[config.mk]
export PLATFORM = asap7
export DESIGN_NAME = gpu_pixel_pipe
export DESIGN_NICKNAME = d
export VERILOG_FILES = /design/src/rtl/gpu_pkg.sv /design/src/rtl/gpu_pixel_resolve.sv /design/src/rtl/gpu_pixel_pipe.sv
export SDC_FILE = /design/constraint.sdc
export NUM_CORES = 1
export LEC_CHECK = 0
export BUFFER_PORTS_ARGS = -buffer_cell BUFx4_ASAP7_75t_R
export CAP_MARGIN = 20
export CORE_AREA = 1 1 13.4 13.6
export CORNER = TC
export DETAILED_ROUTE_END_ITERATION = 10
export DIE_AREA = 0 0 14.4 14.6
export GPL_TIMING_DRIVEN = 0
export PLACE_DENSITY = 0.78
export SLEW_MARGIN = 20
export SYNTH_ARGS = -nofsm -noshare
export SYNTH_HDL_FRONTEND = slang
export SYNTH_HIERARCHICAL = 1
export SYNTH_MINIMUM_KEEP_SIZE = 0
export SYNTH_SLANG_ARGS = --single-unit
[constraint.sdc]
# times in ps, capacitances in fF
create_clock -name clk -period 270 [get_ports clk]
set_clock_uncertainty 15 [all_clocks]
set_input_delay 27 -clock clk [delete_from_list [all_inputs] [get_ports clk]]
set_output_delay 27 -clock clk [all_outputs]
set_load 0.5 [all_outputs]
[src/rtl/gpu_pkg.sv]
// Shared constants for the pixel pipeline: pixel/colour widths and the
// control-bit positions inside the current-tile (CT) and current-line (CPL)
// words.
package gpu_pkg;

  localparam int WORD_W       = 16;
  localparam int PIX_W        = 6;
  localparam int PIX_PER_TILE = 8;
  localparam int CP_W         = PIX_W * PIX_PER_TILE;
  localparam int IDX_W        = 3;

  localparam int R_W   = 2;
  localparam int G_W   = 2;
  localparam int B_W   = 2;
  localparam int RGB_W = R_W + G_W + B_W;

  // Tile attribute bits (CT); bits above CT_FLAG_W-1 are reserved.
  localparam int CT_HFLIP   = 0;
  localparam int CT_TRANSP  = 1;
  localparam int CT_INVERT  = 2;
  localparam int CT_FLAG_W  = 3;

  // Line attribute bits (CPL); bits 14:6 are reserved.
  localparam int CPL_LINE_OFF = 15;
  localparam int CPL_BG_MSB   = 5;
  localparam int CPL_BG_LSB   = 0;

endpackage

[src/rtl/gpu_pixel_resolve.sv]
// Combinational pixel select and colour resolve.
// Optional feature: define GPU_PIPE_HFLIP_EN to honour the per-tile
// horizontal-flip bit; otherwise pixels are always taken left to right.
module gpu_pixel_resolve
  import gpu_pkg::*;
(
  input  logic [CP_W-1:0]      cp,
  input  logic [CT_FLAG_W-1:0] ct_flags,
  input  logic                 line_off,
  input  logic [PIX_W-1:0]     bg,
  input  logic [IDX_W-1:0]     x_pos,
  input  logic                 blank,
  output logic [RGB_W-1:0]     colour
);

  logic [IDX_W-1:0] idx;
  logic [PIX_W-1:0] pix;

`ifdef GPU_PIPE_HFLIP_EN
  // Pixel index, mirrored within the tile when the tile is flipped
  always_comb begin
    idx = x_pos;
    if (ct_flags[CT_HFLIP]) idx = 3'd7 - x_pos;
  end
`else
  logic unused_hflip;
  assign unused_hflip = ct_flags[CT_HFLIP];

  // Pixel index follows the column directly
  always_comb begin
    idx = x_pos;
  end
`endif

  assign pix = cp[idx*PIX_W +: PIX_W];

  // Colour priority: blanking, line off, transparent background, invert
  always_comb begin
    colour = '0;
    if (blank) begin
      colour = '0;
    end else if (line_off) begin
      colour = '0;
    end else if ((pix == '0) && ct_flags[CT_TRANSP]) begin
      colour = bg;
    end else begin
      colour = pix ^ {PIX_W{ct_flags[CT_INVERT]}};
    end
  end

endmodule

[src/rtl/gpu_pixel_pipe.sv]
// Pixel output pipeline: double-buffered tile/pixel/line registers fed from
// video memory, a combinational resolve stage, and one output register stage
// that keeps colour and timing aligned.
// Optional feature: GPU_PIPE_HFLIP_EN (horizontal tile flip via CT[0]).
module gpu_pixel_pipe
  import gpu_pkg::*;
(
  input  logic              clk,
  input  logic              rst,
  input  logic [WORD_W-1:0] memData,
  input  logic              enNT,
  input  logic              enNP1,
  input  logic              enNP2,
  input  logic              enNP3,
  input  logic              enNPL,
  input  logic              enCP,
  input  logic              enCT,
  input  logic              enCPL,
  input  logic [IDX_W-1:0]  xPos,
  input  logic              blank,
  input  logic              hSync,
  input  logic              vSync,
  output logic [RGB_W-1:0]  rgbOut,
  output logic              hSyncOut,
  output logic              vSyncOut,
  output logic              blankOut
);

  logic [WORD_W-1:0] nt, np1, np2, np3, npl;
  logic [WORD_W-1:0] ct, cpl;
  logic [CP_W-1:0]   cp;

  logic [RGB_W-1:0]  colour_p0;
  logic [RGB_W-1:0]  rgb_p1;
  logic              hsync_p1, vsync_p1, blank_p1;

  logic unused_reserved;
  assign unused_reserved = ^{ct[WORD_W-1:CT_FLAG_W], cpl[CPL_LINE_OFF-1:CPL_BG_MSB+1]};

  // Next registers: latch memory words on their load strobes
  always_ff @(posedge clk) begin
    if (rst) begin
      nt  <= '0;
      np1 <= '0;
      np2 <= '0;
      np3 <= '0;
      npl <= '0;
    end else begin
      if (enNT)  nt  <= memData;
      if (enNP1) np1 <= memData;
      if (enNP2) np2 <= memData;
      if (enNP3) np3 <= memData;
      if (enNPL) npl <= memData;
    end
  end

  // Current registers: transfers see the pre-edge next values
  always_ff @(posedge clk) begin
    if (rst) begin
      cp  <= '0;
      ct  <= '0;
      cpl <= '0;
    end else begin
      if (enCP)  cp  <= {np3, np2, np1};
      if (enCT)  ct  <= nt;
      if (enCPL) cpl <= npl;
    end
  end

  // ---- stage p0: combinational pixel select and colour resolve ----
  gpu_pixel_resolve u_resolve (
    .cp       (cp),
    .ct_flags (ct[CT_FLAG_W-1:0]),
    .line_off (cpl[CPL_LINE_OFF]),
    .bg       (cpl[CPL_BG_MSB:CPL_BG_LSB]),
    .x_pos    (xPos),
    .blank    (blank),
    .colour   (colour_p0)
  );

  // ---- stage p1: register colour and timing together ----
  always_ff @(posedge clk) begin
    if (rst) begin
      rgb_p1   <= '0;
      hsync_p1 <= 1'b1;
      vsync_p1 <= 1'b1;
      blank_p1 <= 1'b1;
    end else begin
      rgb_p1   <= colour_p0;
      hsync_p1 <= hSync;
      vsync_p1 <= vSync;
      blank_p1 <= blank;
    end
  end

  assign rgbOut   = rgb_p1;
  assign hSyncOut = hsync_p1;
  assign vSyncOut = vsync_p1;
  assign blankOut = blank_p1;

endmodule

[asap7_excerpts/config.mk]
# Excerpt of asap7/config.mk
# A value set with ?= is a default, which the design's own settings replace.
export DONT_USE_CELLS          = *x1p*_ASAP7* *xp*_ASAP7*
export DONT_USE_CELLS          += SDF* ICG*
export IO_PLACER_H             ?= M4
export IO_PLACER_V             ?= M5
export PLACE_DENSITY ?= 0.60
export MIN_ROUTING_LAYER       ?= M2
export MIN_CLK_ROUTING_LAYER   ?= M4
export MAX_ROUTING_LAYER       ?= M7
[asap7_excerpts/tech.lef]
# Excerpt of asap7/lef/asap7_tech_1x_201209.lef
LAYER M1
  TYPE ROUTING ;
  DIRECTION VERTICAL ;
  PITCH 0.036 ;
  WIDTH 0.018 ;
END M1
LAYER M2
  TYPE ROUTING ;
  DIRECTION HORIZONTAL ;
  WIDTH 0.018 ;
  PITCH 0.045 0.036 ;
END M2
LAYER M3
  TYPE ROUTING ;
  DIRECTION VERTICAL ;
  PITCH 0.036 ;
  WIDTH 0.018 ;
END M3
LAYER M4
  TYPE ROUTING ;
  DIRECTION HORIZONTAL ;
  PITCH 0.048 ;
  WIDTH 0.024 ;
END M4
LAYER M5
  TYPE ROUTING ;
  DIRECTION VERTICAL ;
  PITCH 0.048 ;
  WIDTH 0.024 ;
END M5
LAYER M6
  TYPE ROUTING ;
  DIRECTION HORIZONTAL ;
  PITCH 0.064 ;
  WIDTH 0.032 ;
END M6
LAYER M7
  TYPE ROUTING ;
  DIRECTION VERTICAL ;
  PITCH 0.064 ;
  WIDTH 0.032 ;
  TYPE ROUTING ;
  DIRECTION VERTICAL ;
END M7
# Excerpt of asap7/lef/asap7sc7p5t_28_R_1x_220121a.lef
SITE asap7sc7p5t
  CLASS CORE ;
  SIZE 0.054 BY 0.270 ;
END asap7sc7p5t
[asap7_excerpts/setRC.tcl]
# Excerpt of asap7/setRC.tcl
# kohm/um and fF/um, for estimates until the routed wires are extracted.
set_layer_rc -layer M2 -resistance 4.62311E-02 -capacitance 1.84542E-01
set_layer_rc -layer M3 -resistance 3.63251E-02 -capacitance 1.53955E-01
set_layer_rc -layer M4 -resistance 2.03083E-02 -capacitance 1.89434E-01
set_layer_rc -layer M5 -resistance 1.93005E-02 -capacitance 1.71593E-01
set_layer_rc -layer M6 -resistance 1.18619E-02 -capacitance 1.76146E-01
set_layer_rc -layer M7 -resistance 1.25311E-02 -capacitance 1.47030E-01
set_wire_rc -signal -resistance 3.23151E-02 -capacitance 1.73323E-01
set_wire_rc -clock -resistance 5.13971E-02 -capacitance 1.44549E-01
[asap7_excerpts/cells.lib]
/* An excerpt, not the whole library; the values are those that the flow read. It holds, for a
   selection of cell families, the type with the most instances after synthesis of run 1. Some cells
   of the worst setup path after synthesis of run 1 are included. Delay tables are given for some
   arcs of that path, cut to the rows and columns near its slews and loads. Where several tables fit
   an arc's edges, the slowest sets its delay; tables that set no delay on this path are left out.
   Further tables are examples, with their first few index points only. All files have the units and
   conditions of the first. Everything else is left out. */
/* asap7/lib/NLDM/asap7sc7p5t_INVBUF_RVT_TT_nldm_220122.lib.gz */
library (asap7sc7p5t_INVBUF_RVT_TT_nldm_211120) {
  delay_model : table_lookup;
  capacitive_load_unit (1,ff);
  leakage_power_unit : "1pW";
  time_unit : "1ps";
  voltage_unit : "1V";
  input_threshold_pct_fall : 50;
  input_threshold_pct_rise : 50;
  nom_temperature : 25;
  nom_voltage : 0.7;
  output_threshold_pct_fall : 50;
  output_threshold_pct_rise : 50;
  slew_lower_threshold_pct_fall : 10;
  slew_lower_threshold_pct_rise : 10;
  slew_upper_threshold_pct_fall : 90;
  slew_upper_threshold_pct_rise : 90;
  operating_conditions (PVT_0P7V_25C) {
    process : 1;
    temperature : 25;
    voltage : 0.7;
  }
  lu_table_template (delay_template_7x7_x1) {
    variable_1 : input_net_transition;
    variable_2 : total_output_net_capacitance;
  }
  cell (INVx1_ASAP7_75t_R) {
    area : 0.04374;
    leakage_power () {
      value : 51.1588;
    }
    pin (Y) {
      direction : output;
      function : "!A";
      max_capacitance : 46.08;
      timing () {
        related_pin : "A";
        timing_sense : negative_unate;
        timing_type : combinational;
        cell_rise (delay_template_7x7_x1) {
          index_1 ("10, 20, 40");
          index_2 ("1.44, 2.88");
          values ( \
            "11.6159, 17.3129", \
            "15.2686, 21.1646", \
            "20.6986, 28.2361" \
          );
        }
      }
    }
    pin (A) {
      direction : input;
      capacitance : 0.619928;
      rise_capacitance : 0.619928;
      fall_capacitance : 0.619647;
    }
  }
}
/* asap7/lib/NLDM/asap7sc7p5t_OA_RVT_TT_nldm_211120.lib.gz */
library (asap7sc7p5t_OA_RVT_TT_nldm_211120) {
  lu_table_template (delay_template_7x7_x1) {
    variable_1 : input_net_transition;
    variable_2 : total_output_net_capacitance;
  }
  power_lut_template (power_template_7x7_x1) {
    variable_1 : input_transition_time;
    variable_2 : total_output_net_capacitance;
  }
  cell (OA211x2_ASAP7_75t_R) {
    area : 0.11664;
    leakage_power () {
      value : 158.446;
    }
    pin (Y) {
      direction : output;
      function : "(A1 * B * C) + (A2 * B * C)";
      max_capacitance : 92.16;
      timing () {
        related_pin : "B";
        timing_sense : positive_unate;
        timing_type : combinational;
        when : "(A1 * A2 * C)";
        cell_fall (delay_template_7x7_x1) {
          index_1 ("5, 10, 20");
          index_2 ("1.44, 2.88");
          values ( \
            "35.09, 39.0991", \
            "36.8354, 40.8781", \
            "40.1358, 44.159" \
          );
        }
      }
      timing () {
        related_pin : "C";
        timing_sense : positive_unate;
        timing_type : combinational;
        when : "(A1 * A2 * B)";
        cell_fall (delay_template_7x7_x1) {
          index_1 ("10, 20, 40");
          index_2 ("1.44, 2.88");
          values ( \
            "38.6479, 42.7264", \
            "42.104, 46.1781", \
            "49.774, 53.8421" \
          );
        }
      }
      internal_power () {
        related_pin : "C";
        when : "(!A1 * A2 * B)";
        rise_power (power_template_7x7_x1) {
          index_1 ("5, 10, 20");
          index_2 ("1.44, 2.88");
          values ( \
            "0.182451, 0.188444", \
            "0.18054, 0.186668", \
            "0.179179, 0.184837" \
          );
        }
      }
    }
    pin (A1) {
      direction : input;
      capacitance : 0.488092;
      rise_capacitance : 0.483123;
      fall_capacitance : 0.488092;
    }
    pin (A2) {
      direction : input;
      capacitance : 0.516908;
      rise_capacitance : 0.516651;
      fall_capacitance : 0.516908;
    }
    pin (B) {
      direction : input;
      capacitance : 0.393812;
      rise_capacitance : 0.393812;
      fall_capacitance : 0.387549;
    }
    pin (C) {
      direction : input;
      capacitance : 0.404454;
      rise_capacitance : 0.404454;
      fall_capacitance : 0.395856;
    }
  }
}
/* asap7/lib/NLDM/asap7sc7p5t_SEQ_RVT_TT_nldm_220123.lib */
library (asap7sc7p5t_SEQ_RVT_TT_nldm_220123) {
  lu_table_template (delay_template_7x7) {
    variable_1 : input_net_transition;
    variable_2 : total_output_net_capacitance;
  }
  power_lut_template (passive_power_template_7x1) {
    variable_1 : input_transition_time;
  }
  cell (DFFHQNx1_ASAP7_75t_R) {
    area : 0.2916;
    leakage_power () {
      value : 229.737;
    }
    pin (QN) {
      direction : output;
      function : "IQN";
      max_capacitance : 46.08;
      timing () {
        related_pin : "CLK";
        timing_sense : non_unate;
        timing_type : rising_edge;
        cell_fall (delay_template_7x7) {
          index_1 ("5, 10");
          index_2 ("0.72, 1.44");
          values ( \
            "45.3965, 50.6291", \
            "47.1353, 52.3665" \
          );
        }
      }
    }
    pin (CLK) {
      direction : input;
      capacitance : 0.474736;
      rise_capacitance : 0.474467;
      fall_capacitance : 0.474736;
      internal_power () {
        when : "(!D * !QN)";
        fall_power (passive_power_template_7x1) {
          index_1 ("5, 10");
          values ( \
            "0.573837, 0.570405" \
          );
        }
      }
    }
    pin (D) {
      direction : input;
      capacitance : 0.558822;
      rise_capacitance : 0.558822;
      fall_capacitance : 0.555706;
    }
    ff (IQN,IQNN) {
      clocked_on : "CLK";
      next_state : "!D";
    }
  }
}
/* asap7/lib/NLDM/asap7sc7p5t_SIMPLE_RVT_TT_nldm_211120.lib.gz */
library (asap7sc7p5t_SIMPLE_RVT_TT_nldm_211120) {
  lu_table_template (delay_template_7x7_x1) {
    variable_1 : input_net_transition;
    variable_2 : total_output_net_capacitance;
  }
  cell (AND2x2_ASAP7_75t_R) {
    area : 0.08748;
    pin (Y) {
      direction : output;
      function : "(A * B)";
      max_capacitance : 92.16;
      timing () {
        related_pin : "B";
        timing_sense : positive_unate;
        timing_type : combinational;
        cell_fall (delay_template_7x7_x1) {
          index_1 ("10, 20");
          index_2 ("1.44, 2.88, 5.76");
          values ( \
            "20.6979, 23.8095, 29.1045", \
            "24.3725, 27.4639, 32.7735" \
          );
        }
      }
    }
    pin (A) {
      direction : input;
      capacitance : 0.483326;
      rise_capacitance : 0.483326;
      fall_capacitance : 0.470103;
    }
    pin (B) {
      direction : input;
      capacitance : 0.526322;
      rise_capacitance : 0.526025;
      fall_capacitance : 0.526322;
    }
  }
  cell (NAND2x1_ASAP7_75t_R) {
    area : 0.08748;
    leakage_power () {
      value : 91.2355;
    }
    pin (Y) {
      direction : output;
      function : "(!A) + (!B)";
      max_capacitance : 46.08;
      timing () {
        related_pin : "B";
        timing_sense : negative_unate;
        timing_type : combinational;
        cell_fall (delay_template_7x7_x1) {
          index_1 ("10, 20");
          index_2 ("0.72, 1.44, 2.88");
          values ( \
            "8.14373, 10.2745, 14.4145", \
            "10.2158, 13.1088, 17.7457" \
          );
        }
      }
    }
    pin (A) {
      direction : input;
      capacitance : 0.990183;
      rise_capacitance : 0.990183;
      fall_capacitance : 0.953971;
    }
    pin (B) {
      direction : input;
      capacitance : 0.990331;
      rise_capacitance : 0.988843;
      fall_capacitance : 0.990331;
    }
  }
  cell (OR3x1_ASAP7_75t_R) {
    area : 0.08748;
    pin (Y) {
      direction : output;
      function : "(A) + (B) + (C)";
      max_capacitance : 46.08;
      timing () {
        related_pin : "C";
        timing_sense : positive_unate;
        timing_type : combinational;
        cell_fall (delay_template_7x7_x1) {
          index_1 ("10, 20");
          index_2 ("0.72, 1.44");
          values ( \
            "29.074, 32.6708", \
            "31.1625, 34.7543" \
          );
        }
      }
    }
    pin (A) {
      direction : input;
      capacitance : 0.591509;
      rise_capacitance : 0.591509;
      fall_capacitance : 0.589412;
    }
    pin (B) {
      direction : input;
      capacitance : 0.553062;
      rise_capacitance : 0.541743;
      fall_capacitance : 0.553062;
    }
    pin (C) {
      direction : input;
      capacitance : 0.553348;
      rise_capacitance : 0.540973;
      fall_capacitance : 0.553348;
    }
  }
}
---- Cells and area after synthesis of run 1, for the excerpt's cell types ----
instances and area
  cell                           count  total area (um2)
  DFFHQNx1                       125    36.450
  NAND2x1                        88     7.698
  INVx1                          88     3.849
  OA211x2                        78     9.098
  AND2x2                         73     6.386
  OR3x1                          3      0.262
  types not in the excerpt (16)  192    19.435
  total                          647    83.179

---- Worst setup path after synthesis of run 1, arc by arc ----
OpenSTA, ideal clock, no wires.
start of the path
  path kind ............................... register to register
  clock arrival at the launching flip-flop .. 0.0 ps
arc by arc
  cell      arc        edge in and out  input transition (ps)  load (fF)  arc delay (ps)
  DFFHQNx1  CLK -> QN  rise -> fall     0.0                    0.62       42.9
  INVx1     A -> Y     fall -> rise     17.9                   1.51       14.8
  NAND2x1   B -> Y     rise -> fall     17.8                   0.39       8.5
  OA211x2   B -> Y     fall -> fall     9.2                    0.55       34.1
  OR3x1     C -> Y     fall -> fall     12.5                   0.92       30.6
  OA211x2   C -> Y     fall -> fall     13.4                   1.11       38.9
  AND5x1    A -> Y     fall -> fall     14.4                   3.20       30.2
  OR2x2     A -> Y     fall -> fall     25.6                   0.39       26.1
  OA211x2   B -> Y     fall -> fall     7.9                    0.53       33.5
  AND2x2    B -> Y     fall -> fall     12.5                   0.56       19.7
at the end point
  arrival time ............................ 279.2 ps
  required time ........................... 249.6 ps
  slack ................................... -29.6 ps

==> results of run 1 <==
==> placed cells by master, fill, tap and decap left out, types with 6 or more instances in the layout <==
| cell | count |
|---|---|
| AND2x2 | 72 |
| AND3x1 | 6 |
| BUFx10 | 20 |
| BUFx2 | 80 |
| BUFx3 | 12 |
| BUFx4 | 40 |
| BUFx6f | 14 |
| DFFHQNx1 | 123 |
| INVx1 | 86 |
| NAND2x1 | 87 |
| NOR2x1 | 59 |
| OA211x2 | 77 |
| OA21x2 | 57 |
| XNOR2x2 | 6 |
==> worst min-delay path: cells and delay by family <==
family,cells,cell delay [ps]
AOI/OAI and AO/OA,1,23
buffers and inverters,3,55
and+or+nand+nor,1,11
==> area by class of cell <==
class	count	area, um2
clock buffer	29	4.99
buffer	42	4.59
multi-input combinational	386	37.9
inverter	88	3.89
sequential	123	35.9
timing repair buffer	102	8.62
tap	92	2.68
fill	740	54.8
clock inverter	3	0.219
==> power by group <==
part | switching (uW) | internal, uW
clock network | 210 | 368
logic | 91.7 | 114
registers | 17.6 | 577
==> metal layers <==
metal,share of wire,vias to the layer above
M4,0.089,36
M1,-,2289
M5,0.020,0
M3,0.49,333
M6,0,0
M2,0.40,3071
M7,0,-
==> registers in the layout (all words and copies together) (netlist names) <==
name,count
npl,7
np2,16
blankOut,1
np1,16
np3,16
ct,2
nt,2
hSyncOut,1
cpl,7
rgbOut,6
cp,48
vSyncOut,1
==> timing repair <==
item,in CTS,in global routing
setup buffers,2,1
pin swaps,1,3
hold buffers,54,6
setup endpoints to repair,6,6
resized for setup,1,0
endpoints found under the hold margin,80,12
==> worst max-delay path by stage <==
| stage | from | to | slack [ps] | cells past startpoint |
|---|---|---|---|---|
| after global placement | xPos[0] | rgbOut[0] | -64 | 10 |
| final | cp[19] | rgbOut[0] | -44 | 9 |
| after global routing | cp[19] | rgbOut[0] | -52 | 9 |
| after CTS | cp[19] | rgbOut[0] | -43 | 9 |
| after detailed placement | xPos[0] | rgbOut[0] | -67 | 10 |
| after floorplan | cp[31] | rgbOut[0] | -28 | 9 |
==> through the flow <==
step,TNS [ps],hold slack [ps]
floorplan,-114,22.1
global placement,-332,46.3
detailed placement,-343,46.5
CTS,-199,0.0154
global route,-263,5.62
finish,-212,6.45
==> results.cfg, run 1 <==
[run_status]
outcome = finished with violations
failed_checks = negative setup slack

[setup_path]
r2r.worst_path.cells = 9
r2r_start = cp[19]
worstPathCellList = INVx2 > NAND2x1 > OA211x2 > OR3x1 > OA211x2 > AND3x1 > NAND3x1 > OA211x2 > AND2x2
path_class = reg2reg
r2r_slack_ps = -44
critPathSlowestCell = DFFHQNx1
cpMostUsedCell = OA211x2
critPathMaxStageDelay_ps = 52
cpLargestDelayFamily = compound AO/OA/AOI/OAI gates
end_kind = register
cp_data_required_time_ps = 324
path_buf_inv = 1
timing.rr.end = rgbOut[0]
worstSetupStartpointType = register
path_max_fanout = 6
cp_data_arrival_time_ps = 368

[clocking]
cts_tree = done
cts_max_level = 4
clkTransAtPathRegs_ps = 14
cts_sinks = 123
max-clock-path-buffers = 2
root_buffer = BUFx4
clock_latency_ps = 82
cts_buffers = 17

[min_path]
worstHoldPathCells = 5
min-delay-start = enNT
worst_hold_path_type = in2reg
hold_end = nt[1]

[global_route]
grt_util_all_layers = 0.0973
grt_pass1_vias = 5101
grt-ovfl-total = 0
use_m2 = 0.226
grt.m3_usage = 0.195
grtUsagem4 = 0.0252
grt_max_degree = 17
busiest_layer = M2
grt_pass1_wl_mm = 2.55

[floorplan]
rows = 46
dieArea_um2 = 210
pin_count = 41
initial_core_util = 0.534
coreArea_um2 = 154
die-width_um = 14.4
die_y_um = 14.6

[sta]
finalHoldViolations = 0
setup_slack_ps = -44.0
setup_violations = 6
max_freq_mhz = 3180
min_period_ps = 314
tightest_slew_ps = 60.0
slew_headroom = 0.812
rsz0062_at_grt = yes
drv_slew = 0
min_period_over_period = 1.16

[synth]
synth_nets = 671
syn_area_um2 = 82.1
synthCells = 639
avgSynthCellArea_um2 = 0.128
ys_warn_count = 33

[finish]
final_area_um2 = 98.8
area_delta_synth_final_pct = 20.3
antenna_cells = 0
drive_gt1_frac = 0.517
fin_util = 0.643
layout.nets = 792
final_cells = 865

[place]
pre_cts_ws_ps = -67.0
place_congestion = 0.541
portBuffers = 39
hpwl_mm = 1.24
post-place-cells = 770
placed_area_um2 = 88.9

[power_and_ir_drop]
p_per_area_nw_per_um2 = 14000
ir_worst_vdd_v = 0.00456
p_leak_uw = 0.0883
finalPower_uw = 1380

[detailed_routing]
drtIter0Drc = 130
routed_wirelength_mm = 1.64
routed-via-count = 5729
routed-wl-m3_um = 795
drt-vias-per-instance = 6.62
wl_m4_um = 145
drt_pass1_iterations = 4
antenna_left = 0
wire_per_inst_um = 1.89
wl_m2_um = 662
drc = 0

[flow_run]
cap_violations = 0
(Power assumes the default switching activity.)
==> run 2: changes to the inputs <==
CORE_AREA = 1 1 11.2 16.4   (was 1 1 13.4 13.6)
DIE_AREA = 0 0 12.2 17.4   (was 0 0 14.4 14.6)
HOLD_SLACK_MARGIN = 8.0   (was unset)
PLACE_DENSITY = 0.77   (was 0.78)
SKIP_CTS_REPAIR_TIMING = 1   (was unset)
==> run 2 against run 1 <==
Compared with the run above: the flow still finishes with violations (negative setup slack); via count is 0.17% lower; worst hold slack gained 4.6 ps; worst setup slack lost 4.3 ps; non-clock buffer count up 2; sequential power is essentially flat; critical endpoint unchanged; highest routed layer unchanged.
==> results.cfg, run 2 (synthesis results as in run 1) <==
[clocking]
cts_buffers = 17
cts_max_level = 4
cts_sinks = 123
clock_latency_ps = 84
root_buffer = BUFx4
max-clock-path-buffers = 2
clkTransAtPathRegs_ps = 14
cts_tree = done

[power_and_ir_drop]
sw_frac_of_total = 0.235
combinationalPowerShare = 0.143
p_seq_frac = 0.410
clockPowerShare = 0.447
netSwitchingPower_uw = 340
p_per_area_nw_per_um2 = 14500
finalPower_uw = 1450
ir_worst_vdd_v = 0.00609
p_int_uw = 1110
p_leak_uw = 0.0897

[detailed_routing]
drt_pass1_iterations = 4
drtIter0Drc = 119
drt-vias-per-instance = 6.45
wire_per_inst_um = 1.94
antenna_left = 0
drc = 0
routed_wirelength_mm = 1.72
routed-via-count = 5719

[place]
portBuffers = 39
pre_cts_ws_ps = -65.3
place_congestion = 0.618
hpwl_mm = 1.26
placed_area_um2 = 89.5

[finish]
final_area_um2 = 100
area_delta_synth_final_pct = 22.0
antenna_cells = 0
largest_register_ffs = 48
drive_gt1_frac = 0.521
fin_util = 0.652
final_common_cell = DFFHQNx1
fill_cells = 778
largest-register = cp
layout_common_cells = DFFHQNx1, NAND2x1, INVx1
layout.nets = 794

[min_path]
worst_hold_path_type = in2reg
hold_end = vSyncOut
min-delay-start = vSync
worstHoldPathCells = 5

[sta]
rsz0062_at_grt = yes
setup_slack_ps = -48.3
min_period_ps = 318
min_period_over_period = 1.18
finalHoldViolations = 0
tightest_slew_ps = 60.8
max_freq_mhz = 3140
drv_slew = 0
setup_violations = 6
slew_headroom = 0.810

[run_status]
outcome = finished with violations
failed_checks = negative setup slack

[setup_path]
r2r_slack_ps = -48
path_class = reg2reg
worstSetupStartpointType = register
timing.rr.end = rgbOut[0]
end_kind = register
r2r.worst_path.cells = 9
cp_data_required_time_ps = 324
path_max_fanout = 6
cp_data_arrival_time_ps = 372
r2r_start = cp[43]

[floorplan]
pin_count = 41
die-width_um = 12.2
coreArea_um2 = 153
dieArea_um2 = 212
initial_core_util = 0.535
rows = 56
die_y_um = 17.4

[global_route]
grt_pass1_vias = 4926
grt-ovfl-total = 0
grt_pass1_wl_mm = 2.51
grt_util_all_layers = 0.0961
grt_max_degree = 17

[flow_run]
cap_violations = 0
-- run 2: cell types whose count changed in the layout (fill, tap and decap cells not counted) --
cell and delta:
BUFx10 -3, BUFx2 +1, BUFx24 +3, BUFx3 -1, BUFx4f -2, INVx1 -2, INVx2 +2, INVx3 +1
INVx5 +2
-- run 2: final cells by class --
type                            count  area (um2)  share of cell area
Buffer                             42        4.59              0.0459
Clock buffer                       25        5.31              0.0530
Clock inverter                      6       0.496             0.00495
Inverter                           88        3.92              0.0392
Multi-Input combinational cell    386        37.9               0.379
Sequential cell                   123        35.9               0.358
Tap cell                          112        3.27              0.0326
Timing Repair Buffer              104        8.75              0.0874
-- run 2: how the worst max path moves through the flow --
stage / start / to / cells after the start
5_1_grt: cp[19] / rgbOut[0] / 9
4_1_cts: cp[7] / rgbOut[0] / 9
3_5_place_dp: xPos[0] / rgbOut[0] / 10
2_1_floorplan: cp[31] / rgbOut[0] / 9
3_3_place_gp: xPos[0] / rgbOut[0] / 10
6_report: cp[43] / rgbOut[0] / 9
-- run 2: power by group through the flow --
stage	Combinational, uW	Sequential [uW]	Clock, uW
2_1_floorplan	149	607	0
3_3_place_gp	186	608	0
3_5_place_dp	188	609	0
4_1_cts	189	594	649
5_1_grt	215	595	666
6_report	207	594	648
-- run 2: through the flow --
step / instances / TNS, ps / hold WS [ps]
after detailed placement: 790 / -333 / 46.4
after CTS: 821 / -211 / -41.2
after global placement: 790 / -323 / 46.3
after floorplan: 639 / -114 / 22.1
final: 886 / -228 / 11.0
after global routing: 886 / -262 / 8.80
-- run 2: worst max-delay path: stages, from the launching register on --
cell,delay [ps]
DFFHQNx1,49
INVx1,18
NAND2x1,10
OA211x2,35
OR3x1,31
OA211x2,41
AND3x1,20
NAND3x1,30
OA211x2,35
AND2x2,19
-- run 2: metal layers --
metal | wire length (um) | global-route usage
M2 | 596 | 0.193
M3 | 944 | 0.213
M4 | 130 | 0.0261
M5 | 50 | 0.0323
M6 | 0 | 0
M7 | 0 | 0
==> run 3: changes to the inputs <==
ABC_AREA = 1   (was unset)
CORE_AREA = 1 1 12.3 18.1   (was 1 1 11.2 16.4)
DIE_AREA = 0 0 13.3 19.1   (was 0 0 12.2 17.4)
PLACE_DENSITY = 0.78   (was 0.77)
==> run 3 against run 2 <==
Compared with the run above: the run now ends clean; utilization increased by 0.26 points; sequential cell count unchanged; clock power increased by 2%; worst setup slack improved by 54 ps; sequential power about the same; die area increased by 20%; clock-buffer cell count decreased by 2; power increased by 9.8%; combinational power increased by 60%; non-clock buffer count increased by 56; wire length increased by 4.0%; final cell count increased by 24%; critical endpoint is now rgbOut[1]; largest cell class unchanged; largest power group unchanged.
==> results.cfg, run 3 <==
[finish]
largest-register = cp
area_delta_synth_final_pct = 21.3
largest_register_ffs = 48
antenna_cells = 0
final_common_cell = OAI21x1
drive_gt1_frac = 0.431
fill_cells = 948
multiInputGateArea_um2 = 53.1
layout_common_cells = OAI21x1, NOR2x1, BUFx2
final_area_um2 = 125
layout.nets = 993
register_area_um2 = 35.9
fin_util = 0.655

[sta]
drv_slew = 0
max_freq_mhz = 3780
slew_headroom = 0.811
setup_violations = 0
min_period_ps = 264
tightest_slew_ps = 60.6
rsz0062_at_grt = yes
finalHoldViolations = 0
min_period_over_period = 0.979

[setup_path]
path_class = reg2reg
critPathSlowestCell = DFFHQNx1
cpMostUsedCell = NOR2x1
cp_data_required_time_ps = 325
worstPathCellList = INVx2 > NOR2x1 > NOR2x1 > NOR2x1 > NOR2x2 > NOR2x2 > NAND2x2 > OAI21x1 > AOI21x1 > AND2x2
end_kind = register
path_max_fanout = 6
cp_data_arrival_time_ps = 319
worstSetupStartpointType = register
critPathMaxStageDelay_ps = 52

[place]
place_congestion = 0.546
portBuffers = 29
hpwl_mm = 1.36
placed_area_um2 = 110

[detailed_routing]
antenna_left = 0
drt_pass1_iterations = 4
routed-via-count = 6220
drc = 0
drt-vias-per-instance = 5.65
wire_per_inst_um = 1.63
drtIter0Drc = 122
routed_wirelength_mm = 1.79

[power_and_ir_drop]
finalPower_uw = 1590
ir_worst_vdd_v = 0.00681
p_leak_uw = 0.103
p_per_area_nw_per_um2 = 12700

[clocking]
clkTransAtPathRegs_ps = 14
cts_max_level = 4
max-clock-path-buffers = 2
cts_sinks = 123
cts_buffers = 17
cts_tree = done
root_buffer = BUFx4
clock_latency_ps = 84

[floorplan]
die_y_um = 19.1
dieArea_um2 = 254
coreArea_um2 = 191
die-width_um = 13.3
rows = 63
initial_core_util = 0.540
pin_count = 41

[global_route]
grt_pass1_vias = 5445
grt_max_degree = 17
grt_pass1_wl_mm = 2.69
grt_util_all_layers = 0.0854
grt-ovfl-total = 0

[synth]
synthCells = 789
synth_nets = 821
avgSynthCellArea_um2 = 0.131
ys_warn_count = 33
syn_area_um2 = 103

[min_path]
worst_hold_path_type = in2reg

[flow_run]
cap_violations = 0

[run_status]
outcome = finished clean
-- run 3: where the power goes --
group	internal, uW	switching (uW)
Sequential	579	15.8
Combinational	145	187
Clock	423	240
-- run 3: worst paths after layout --
kind              startpoint        end  slack, ps  cells after the start
setup / recovery      cp[32]  rgbOut[1]          6                     10
hold / removal    memData[5]     npl[5]         14                      5
setup reg to reg      cp[32]  rgbOut[1]          6                     10
hold reg to reg      np1[10]     cp[10]         50                      2
-- run 3: layout make-up --
type,instances,area share
Multi-Input combinational cell,479,0.424
Sequential cell,123,0.287
Timing Repair Buffer,153,0.0963
Buffer,49,0.0629
Inverter,138,0.0524
Clock buffer,23,0.0416
Tap cell,126,0.0294
Clock inverter,9,0.00641
-- run 3: stage by stage --
step	hold WS, ps	worst slack [ps]	cells	setup TNS, ps
2_1_floorplan	19.3	10.5	789	0
3_3_place_gp	42.4	-15.1	944	-85.2
3_5_place_dp	42.4	-16.7	944	-88.5
4_1_cts	-49.6	-2.70	976	-8.31
5_1_grt	10.0	-3.49	1100	-5.60
6_report	14.0	5.62	1100	0
-- run 3: worst max-delay path: cells and delay by family (launching register included) --
| family | cells | cell delay (ps) |
|---|---|---|
| and+or+nand+nor | 7 | 134 |
| DFF | 1 | 52 |
| AOI/OAI and AO/OA | 2 | 29 |
| buffers and inverters | 1 | 17 |
-- run 3: layer usage --
metal / track usage / share of wire / routed length (um)
M6: 0 / 0 / 0
M2: 0.168 / 0.35 / 630
M5: 0.0285 / 0.030 / 54
M4: 0.0183 / 0.028 / 50
M7: 0 / 0 / 0
M3: 0.197 / 0.59 / 1060
